File: config.mk
export PLATFORM = asap7
export DESIGN_NAME = imem_cache
export DESIGN_NICKNAME = d
export VERILOG_FILES = /design/src/rtl/imem_cache.sv
export SDC_FILE = /design/constraint.sdc
export NUM_CORES = 1
export LEC_CHECK = 0
export ABC_AREA = 0
export BUFFER_PORTS_ARGS = -buffer_cell BUFx2_ASAP7_75t_R
export CELL_PAD_IN_SITES_DETAIL_PLACEMENT = 2
export CELL_PAD_IN_SITES_GLOBAL_PLACEMENT = 2
export CORE_AREA = 1 1 45.6 45.8
export CORNER = TC
export CTS_BUF_LIST = BUFx16f_ASAP7_75t_R
export CTS_CLUSTER_DIAMETER = 30
export DETAILED_ROUTE_END_ITERATION = 8
export DIE_AREA = 0 0 46.6 46.8
export GPL_TIMING_DRIVEN = 1
export MAX_ROUTING_LAYER = M5
export PLACE_DENSITY_LB_ADDON = 0.12
export SLEW_MARGIN = 10
export SYNTH_ARGS = -nofsm -noshare
export SYNTH_HDL_FRONTEND = slang
export SYNTH_SLANG_ARGS = --single-unit
File: constraint.sdc
# times in ps, capacitances in fF
create_clock -name i_clk -period 1020 [get_ports i_clk]
set_input_delay 153 -clock i_clk [delete_from_list [all_inputs] [get_ports i_clk]]
set_output_delay 153 -clock i_clk [all_outputs]
set_load 1 [all_outputs]
File: src/rtl/imem_cache.sv
`default_nettype none
// ============================================================================
// Module   : imem_cache
// Brief    : Instruction-side responder for the fetch stage. A direct-mapped
//            cache of one-word lines answers fetch requests; misses are
//            refilled from backing instruction memory over a req/ack
//            handshake while fetch is stalled.
// Revision : 1.0 - initial release
// ============================================================================
module imem_cache #(
  parameter int INDEX_W = 4
) (
  input  logic        i_clk,
  input  logic        i_rst_n,
  input  logic        i_con_Req,
  input  logic [31:0] i_addr_PC,
  input  logic        i_con_Flush,
  output logic [31:0] o_data_Instr,
  output logic        o_con_Valid,
  output logic        o_con_Stall,
  output logic        o_con_MemReq,
  output logic [31:0] o_addr_Mem,
  input  logic        i_con_MemAck,
  input  logic [31:0] i_data_Mem
);

  localparam int NLINES = 1 << INDEX_W;
  localparam int TAG_W  = 30 - INDEX_W;

  typedef enum logic [0:0] {
    S_IDLE   = 1'b0,
    S_REFILL = 1'b1
  } state_t;

  // Control state
  state_t              state_q, state_d;
  logic                flush_pend_q, flush_pend_d;
  logic [31:0]         instr_q, instr_d;
  logic                valid_out_q, valid_out_d;
  logic                memreq_q, memreq_d;
  logic [31:0]         addr_q, addr_d;

  // Line storage
  logic [NLINES-1:0]   line_valid_q, line_valid_d;
  logic [TAG_W-1:0]    line_tag_q  [NLINES];
  logic [31:0]         line_data_q [NLINES];

  // Lookup against the incoming PC
  logic [INDEX_W-1:0]  w_idx;
  logic [TAG_W-1:0]    w_tag;
  logic                w_hit;

  // Refill target, taken from the registered refill address
  logic [INDEX_W-1:0]  w_refill_idx;
  logic [TAG_W-1:0]    w_refill_tag;
  logic                w_refill_wr;
  logic                w_refill_valid;

  // Byte-offset bits of the PC carry no information for word fetches
  logic [1:0]          w_unused_pc_bits;

  assign w_unused_pc_bits = i_addr_PC[1:0];

  assign w_idx = i_addr_PC[INDEX_W+1:2];
  assign w_tag = i_addr_PC[31:INDEX_W+2];
  assign w_hit = line_valid_q[w_idx] && (line_tag_q[w_idx] == w_tag);

  assign w_refill_idx   = addr_q[INDEX_W+1:2];
  assign w_refill_tag   = addr_q[31:INDEX_W+2];
  assign w_refill_wr    = (state_q == S_REFILL) && i_con_MemAck;
  // A flush seen at any point during the refill (including the ack cycle)
  // leaves the refilled line invalid.
  assign w_refill_valid = ~(flush_pend_q | i_con_Flush);

  assign o_con_Stall  = (state_q == S_REFILL) ||
                        ((state_q == S_IDLE) && i_con_Req && !w_hit);
  assign o_data_Instr = instr_q;
  assign o_con_Valid  = valid_out_q;
  assign o_con_MemReq = memreq_q;
  assign o_addr_Mem   = addr_q;

  // Next-state and output-register logic for the lookup/refill FSM
  always_comb begin
    state_d      = state_q;
    flush_pend_d = flush_pend_q;
    instr_d      = instr_q;
    valid_out_d  = 1'b0;
    memreq_d     = memreq_q;
    addr_d       = addr_q;
    case (state_q)
      S_IDLE: begin
        flush_pend_d = 1'b0;
        memreq_d     = 1'b0;
        if (i_con_Req) begin
          if (w_hit) begin
            instr_d     = line_data_q[w_idx];
            valid_out_d = 1'b1;
          end else begin
            addr_d   = {i_addr_PC[31:2], 2'b00};
            memreq_d = 1'b1;
            state_d  = S_REFILL;
          end
        end
      end
      S_REFILL: begin
        memreq_d = 1'b1;
        if (i_con_Flush) begin
          flush_pend_d = 1'b1;
        end
        if (i_con_MemAck) begin
          instr_d      = i_data_Mem;
          valid_out_d  = 1'b1;
          memreq_d     = 1'b0;
          flush_pend_d = 1'b0;
          state_d      = S_IDLE;
        end
      end
      default: begin
        state_d = S_IDLE;
      end
    endcase
  end

  // Valid-bit update: refill write first, then flush clears everything
  always_comb begin
    line_valid_d = line_valid_q;
    if (w_refill_wr) begin
      line_valid_d[w_refill_idx] = w_refill_valid;
    end
    if (i_con_Flush) begin
      line_valid_d = '0;
    end
  end

  // Control registers with asynchronous reset
  always_ff @(posedge i_clk or negedge i_rst_n) begin
    if (!i_rst_n) begin
      state_q      <= S_IDLE;
      flush_pend_q <= 1'b0;
      instr_q      <= 32'h0;
      valid_out_q  <= 1'b0;
      memreq_q     <= 1'b0;
      addr_q       <= 32'h0;
      line_valid_q <= '0;
    end else begin
      state_q      <= state_d;
      flush_pend_q <= flush_pend_d;
      instr_q      <= instr_d;
      valid_out_q  <= valid_out_d;
      memreq_q     <= memreq_d;
      addr_q       <= addr_d;
      line_valid_q <= line_valid_d;
    end
  end

  // Tag and data arrays: payload only, qualified by the valid bits
  generate
    for (genvar i = 0; i < NLINES; i++) begin : g_line
      // Overwrite this line when a refill for its index completes
      always_ff @(posedge i_clk) begin
        if (w_refill_wr && (w_refill_idx == INDEX_W'(i))) begin
          line_tag_q[i]  <= w_refill_tag;
          line_data_q[i] <= i_data_Mem;
        end
      end
    end
  endgenerate

endmodule
`default_nettype wire

==> results of run 1 <==
-- metal layers --
layer / wire (µm) / GRT usage
M2: 8816 / 0.2602
M3: 9335 / 0.2140
M4: 787 / 0.01270
M5: 349 / 0.01496
M6: 0 / -
M7: 0 / -
-- state kept, by name, summed over array words and instances, names as in the netlist --
register / flops
line_data_q: 512
line_tag_q: 416
o_data_Instr: 32
o_addr_Mem: 30
line_valid_q: 16
flush_pend_q: 1
o_con_MemReq: 1
o_con_Valid: 1
-- cells in the mapped netlist (all sizes together) (2+ instances only) --
cell type and number:
AND2 309, AND3 24, AND4 9, AND5 6, AO21 637, AO211 8
AO22 4, AO32 8, AO33 6, AOI21 12, AOI211 9, AOI22 4
BUF 484, DFFASRHQN 81, DFFHQN 928, INV 450, NAND2 889, NAND3 2
NOR2 297, NOR3 3, OA21 566, OA211 430, OA33 26, OAI21 61
OR2 9, OR3 114, OR4 9, OR5 2, XNOR2 10
-- cell families (layout without fill, tap and decap cells) --
kind of cell	after synthesis	count (layout)	share of synthesized area
AOI/OAI and AO/OA	1772	1772	0.2648
xor gates and xnor gates	11	11	0.002575
buffers and inverters	934	768	0.08245
DFF	1009	1009	0.4361
other	2	83	0.0001266
and+or+nand+nor	1673	1673	0.2139
-- where the power goes --
part	switching [mW]	total, mW	internal, mW
Combinational	0.581	1.41	0.825
Clock	0.444	0.875	0.431
Sequential	0.304	2.40	2.10
Total	1.33	4.68	3.35
-- worst max-delay path, cell delays in order --
cell and delay, ps:
BUFx8 42, INVx4 74, BUFx3 57, AND2x2 44, AO32x1 35, OR4x1 40, NAND2x1 19, XOR2x1 25
AND5x1 52, AO31x2 33, NAND2x1 14, BUFx2 28
-- final cells by class --
cell class / count / area [µm²] / share of cell area
clock inverter: 49 / 3.441 / 0.004846
inverter: 450 / 19.81 / 0.02790
clock buffer: 62 / 19.89 / 0.02801
timing repair buffer: 207 / 17.42 / 0.02454
multi-input combinational: 3456 / 332.5 / 0.4683
sequential: 1009 / 301.3 / 0.4243
tie: 83 / 3.630 / 0.005113
tap: 413 / 12.04 / 0.01696
-- worst max path at each step --
stage                  endpoint  slack, ps
floorplan           o_con_Stall        363
global placement    o_con_Stall        205
detailed placement  o_con_Stall        206
CTS                 o_con_Stall        205
global route        o_con_Stall        183
finish              o_con_Stall        212
-- stage by stage --
step / instances / total power [mW] / utilization
after global routing: 5729 / 4.847 / 0.3578
after CTS: 5729 / 4.712 / 0.3578
final: 5729 / 4.684 / 0.3578
after global placement: 5618 / 3.836 / 0.3460
after floorplan: 5482 / 3.685 / -
after detailed placement: 5618 / 3.851 / 0.3460
-- placed cells by master, fill, tap and decap left out, types with 10 or more instances in the layout --
cell / n
DFFASRHQNx1: 81
OA21x2: 566
BUFx2: 127
INVx2: 23
OR3x1: 114
TIEHIx1: 81
BUFx6f: 11
OA33x2: 26
BUFx16f: 62
AO21x1: 608
OAI21x1: 61
DFFHQNx1: 928
XNOR2x2: 10
OA211x2: 430
AND2x2: 308
NOR2x1: 294
BUFx3: 64
NAND2x1: 889
AND3x1: 24
AO21x2: 29
AOI21x1: 12
INVx1: 464
==> impl_metrics.env, run 1 <==
export IMPL_status="complete, no violations"
export IMPL_hold_buffers=0
export IMPL_grt_pass1_vias=43730
export IMPL_htreeDepth=2
export IMPL_worst_pin_slew_ps=311.7
export IMPL_hpwl_um=10850
export IMPL_crit_path_start_kind="primary input"
export IMPL_synth_ff_type="DFFHQNx1"
export IMPL_synth_area_top_cells="DFFHQNx1, NAND2x1, OA21x2"
export IMPL_synth_seq_cells=1009
export IMPL_netlist_instances=5401
export IMPL_design_area_um2=710.1
export IMPL_async_reset_ff_frac=0.08028
export IMPL_holdPathEnd="line_data_q[0][13]$_DFFE_PP_"
export IMPL_cap_violations=0
export IMPL_ant_nets=0
export IMPL_nFillCells=11080
export IMPL_yosysUniqueCellTypes=42
export IMPL_synth_top_area_frac=0.3917
export IMPL_synth_seq_area_share=0.4361
export IMPL_cts_clk_slew_worst_paths_ps=15
export IMPL_syn_area_um2=690.9
export IMPL_num_rows=165
export IMPL_hold_depth=2
export IMPL_wl_per_cell_um=3.367
export IMPL_ir_drop_mv=1.505
export IMPL_drc=0
export IMPL_critPathCaptureType="primary output"
export IMPL_fin_crit_ps=808.5
export IMPL_drv_slew=0
export IMPL_port_buffers=131
export IMPL_die_h_um=46.80
export IMPL_first_iter_violations=937
export IMPL_min_from="line_data_q[0][13]$_DFFE_PP_"
export IMPL_synth_avg_cell_area_um2=0.1279
export IMPL_r2r_slack_ps=459
export IMPL_viasPerCell=8.197
export IMPL_cts_resized=0
export IMPL_setup_tns_ps=0
export IMPL_cp_data_required_time_ps=867
export IMPL_cts_buffer_depth=3
export IMPL_antennaDiodeCount=0
export IMPL_globalRouteTotalUtil=0.1347
export IMPL_rr_endpoint="line_data_q[12][8]$_DFFE_PP_"
export IMPL_area_growth_pct=2.777
export IMPL_root_buffer="BUFx16f"
export IMPL_gp_congestion=0.5733
export IMPL_routed_wl_um=19290
export IMPL_grt_first_pass_wirelength_um=27570
export IMPL_drtPass1Iterations=4
export IMPL_clkLatencyLatePin_ps=99
export IMPL_worstSetupPathType="in -> out"
export IMPL_clkSinkCount=1009
export IMPL_holdCritPathClass="reg -> reg"
export IMPL_crit_path_start="i_addr_PC[3]"
export IMPL_nNetsFinal=5335
export IMPL_rsz0062_at_grt="no"
export IMPL_yosysWarnings=1
export IMPL_dp_slack_ps=206.5
export IMPL_cts_made_buffers=59
export IMPL_layout_drive_gt1_share=0.3204
export IMPL_setup_viol=0
export IMPL_io_pins=136
export IMPL_p_per_area_mw_per_mm2=6596
export IMPL_max_freq_ghz=1.237
export IMPL_hold_viol_final=0
export IMPL_num_vias=46960
export IMPL_path_max_fanout=98
export IMPL_post_route_period_util=0.7926
export IMPL_gr_total_overflow=0
export IMPL_rr_worst_depth=7
export IMPL_arrival_ps=655
export IMPL_skew_ps=13.53
export IMPL_cts_setup_buffers=0
export IMPL_p_leak_nw=607.7
export IMPL_cts_tree="done"
export IMPL_postLayoutSetupSlackWorst_ps=211.5
export IMPL_dpl_cell_area_um2=686.8
export IMPL_start_util=0.3481
export IMPL_core_area_mm2=0.001985
export IMPL_slew_headroom=0.02597
export IMPL_dieArea_mm2=0.002181
export IMPL_synth_area_leader_cell="DFFHQNx1"
export IMPL_die_width_um=46.60
export IMPL_grt_max_degree=116
export IMPL_reg2reg_from="o_con_MemReq$_DFF_PN0_"
export IMPL_whs_ps=65.01
(Power assumes the default switching activity.)
==> run 2, diff against run 1 <==
- clock period: 1020 -> 821 ps (I/O delays scaled with it)
==> run 2 against run 1 <==
  * The flow now finishes with violations (slew limit)
  * Die area stayed put
  * Highest routed layer unchanged
  * Critical endpoint unchanged
  * Largest power group unchanged
  * Via count barely moved
  * Flip-flop and latch count stayed put
  * Register-to-register slack got worse by 160 ps
==> impl_metrics.env, run 2 (synthesis results as in run 1) <==
export IMPL_nNetsFinal=5354
export IMPL_cts_setup_buffers=0
export IMPL_port_buffers=131
export IMPL_cts_resized=0
export IMPL_path_max_fanout=75
export IMPL_grt_max_degree=121
export IMPL_crit_end="o_con_Stall"
export IMPL_worstSetupPathDepth=11
export IMPL_crit_path_start_kind="primary input"
export IMPL_max_freq_ghz=1.291
export IMPL_dieArea_mm2=0.002181
export IMPL_whs_ps=48.05
export IMPL_die_h_um=46.80
export IMPL_path_cells="BUFx8 -> INVx4 -> AND2x2 -> OA211x2 -> OR5x1 -> NAND2x1 -> XOR2x1 -> AND5x1 -> AO31x2 -> NAND2x1 -> BUFx2"
export IMPL_p_per_area_mw_per_mm2=8180
export IMPL_io_pins=136
export IMPL_grt_m2_usage=0.2561
export IMPL_cts_buffer_depth=3
export IMPL_htreeDepth=2
export IMPL_swShare=0.2843
export IMPL_cts_clk_slew_worst_paths_ps=16
export IMPL_hold_buffers=0
export IMPL_pwr_share_comb=0.300
export IMPL_dp_slack_ps=78.13
export IMPL_layout_drive_gt1_share=0.3246
export IMPL_pwr_share_seq=0.511
export IMPL_grt_use_m4=0.01433
export IMPL_worstSetupPathType="in -> out"
export IMPL_final_util=0.3597
export IMPL_cp_data_required_time_ps=698
export IMPL_crit_path_start="i_addr_PC[2]"
export IMPL_r2r_slack_ps=301
export IMPL_hpwl_um=10960
export IMPL_fin_crit_ps=774.9
export IMPL_globalRouteTotalUtil=0.1345
export IMPL_core_area_mm2=0.001985
export IMPL_area_growth_pct=3.315
export IMPL_clkPwrFrac=0.189
export IMPL_p_int_mw=4.178
export IMPL_holdCritPathClass="in -> reg"
export IMPL_die_width_um=46.60
export IMPL_gp_congestion=0.5974
export IMPL_rsz0062_at_grt="no"
export IMPL_hold_viol_final=0
export IMPL_drv_slew=15
export IMPL_status="finished with violations"
export IMPL_worst_pin_slew_ps=328.1
export IMPL_slew_headroom=-0.02516
export IMPL_clkLatencyLatePin_ps=99
export IMPL_critPathCaptureType="primary output"
export IMPL_mostFrequentLayoutCell="DFFHQNx1"
export IMPL_regMostFlops="line_data_q"
export IMPL_dp_cells=5635
export IMPL_path_buf_inv=3
export IMPL_ir_drop_mv=1.901
export IMPL_drc=0
export IMPL_num_rows=165
export IMPL_cap_violations=0
export IMPL_largest_reg_flops=512
export IMPL_viasPerCell=8.175
export IMPL_start_util=0.3481
export IMPL_reg2reg_from="o_con_MemReq$_DFF_PN0_"
export IMPL_rr_worst_depth=8
export IMPL_skew_ps=15.35
export IMPL_wl_per_cell_um=3.353
export IMPL_grt_pass1_vias=43720
export IMPL_setup_viol=0
export IMPL_max_stage_delay_ps=80
export IMPL_cts_made_buffers=59
export IMPL_cp_top_family="simple AND/OR/NAND/NOR gates"
export IMPL_routed_wl_um=19280
export IMPL_p_switching_mw=1.660
export IMPL_p_leak_nw=615.4
export IMPL_cts_tree="done"
export IMPL_setup_tns_ps=0
export IMPL_final_cell_mix="DFFHQNx1, NAND2x1, AO21x1"
export IMPL_grt_busiest_layer="M2"
export IMPL_ant_nets=0
export IMPL_gr_total_overflow=0
export IMPL_root_buffer="BUFx16f"
export IMPL_postLayoutSetupSlackWorst_ps=46.15
export IMPL_crit_slowest_cell="INVx4"
export IMPL_use_m3=0.2170
export IMPL_num_vias=47000
export IMPL_clkSinkCount=1009
export IMPL_grt_first_pass_wirelength_um=27460
export IMPL_violations="slew limit"
export IMPL_layout_cells_non_filler=5749
export IMPL_post_route_period_util=0.9438
export IMPL_arrival_ps=652
export IMPL_cp_common_cell="NAND2x1"
export IMPL_rr_endpoint="line_data_q[0][24]$_DFFE_PP_"
export IMPL_drtPass1Iterations=4
export IMPL_first_iter_violations=994
export IMPL_antennaDiodeCount=0
run 2: per-layer routing:
| metal | wire length (µm) | part of all wire | up-vias |
|---|---|---|---|
| M4 | 826 | 0.043 | 175 |
| M3 | 9416 | 0.49 | 1345 |
| M1 | - | - | 17540 |
| M2 | 8726 | 0.45 | 27940 |
| M7 | 0 | 0 | - |
| M5 | 309 | 0.016 | 0 |
| M6 | 0 | 0 | 0 |
run 2: worst min-delay path by stage:
| stage | startpoint | endpoint | slack, ps | cells after the start |
|---|---|---|---|---|
| floorplan | line_tag_q[4][6]$_DFFE_PP_ | line_tag_q[4][6]$_DFFE_PP_ | 63 | 2 |
| global placement | line_data_q[12][25]$_DFFE_PP_ | line_data_q[12][25]$_DFFE_PP_ | 65 | 2 |
| detailed placement | line_data_q[12][28]$_DFFE_PP_ | line_data_q[12][28]$_DFFE_PP_ | 65 | 2 |
| CTS | i_con_MemAck | o_con_MemReq$_DFF_PN0_ | 32 | 2 |
| global route | i_con_MemAck | o_con_MemReq$_DFF_PN0_ | 39 | 2 |
| finish | i_con_MemAck | o_con_MemReq$_DFF_PN0_ | 48 | 2 |
run 2: layout make-up:
cell class                      count  area (µm²)
Tap cell                          413       12.04
Clock buffer                       63       20.21
Clock inverter                     49       3.601
Multi-Input combinational cell   3456       332.5
Timing Repair Buffer              226       20.66
Sequential cell                  1009       301.3
Inverter                          450       19.81
Tie cell                           83       3.630
Fill cell                       11130        1271
run 2: power by group through the flow:
stage,clock network [mW],registers (mW),logic (mW)
floorplan,0,2.98,1.60
global placement,0,3.04,1.73
detailed placement,0,3.04,1.75
CTS,1.12,2.99,1.76
global route,1.16,3.02,1.85
finish,1.10,2.99,1.75
run 2: per-stage QoR:
step | power (mW) | area, µm²
after floorplan | 4.578 | 694.4
after global placement | 4.770 | 689.1
after detailed placement | 4.789 | 689.1
after CTS | 5.871 | 712.9
after global routing | 6.035 | 713.8
final | 5.839 | 713.8
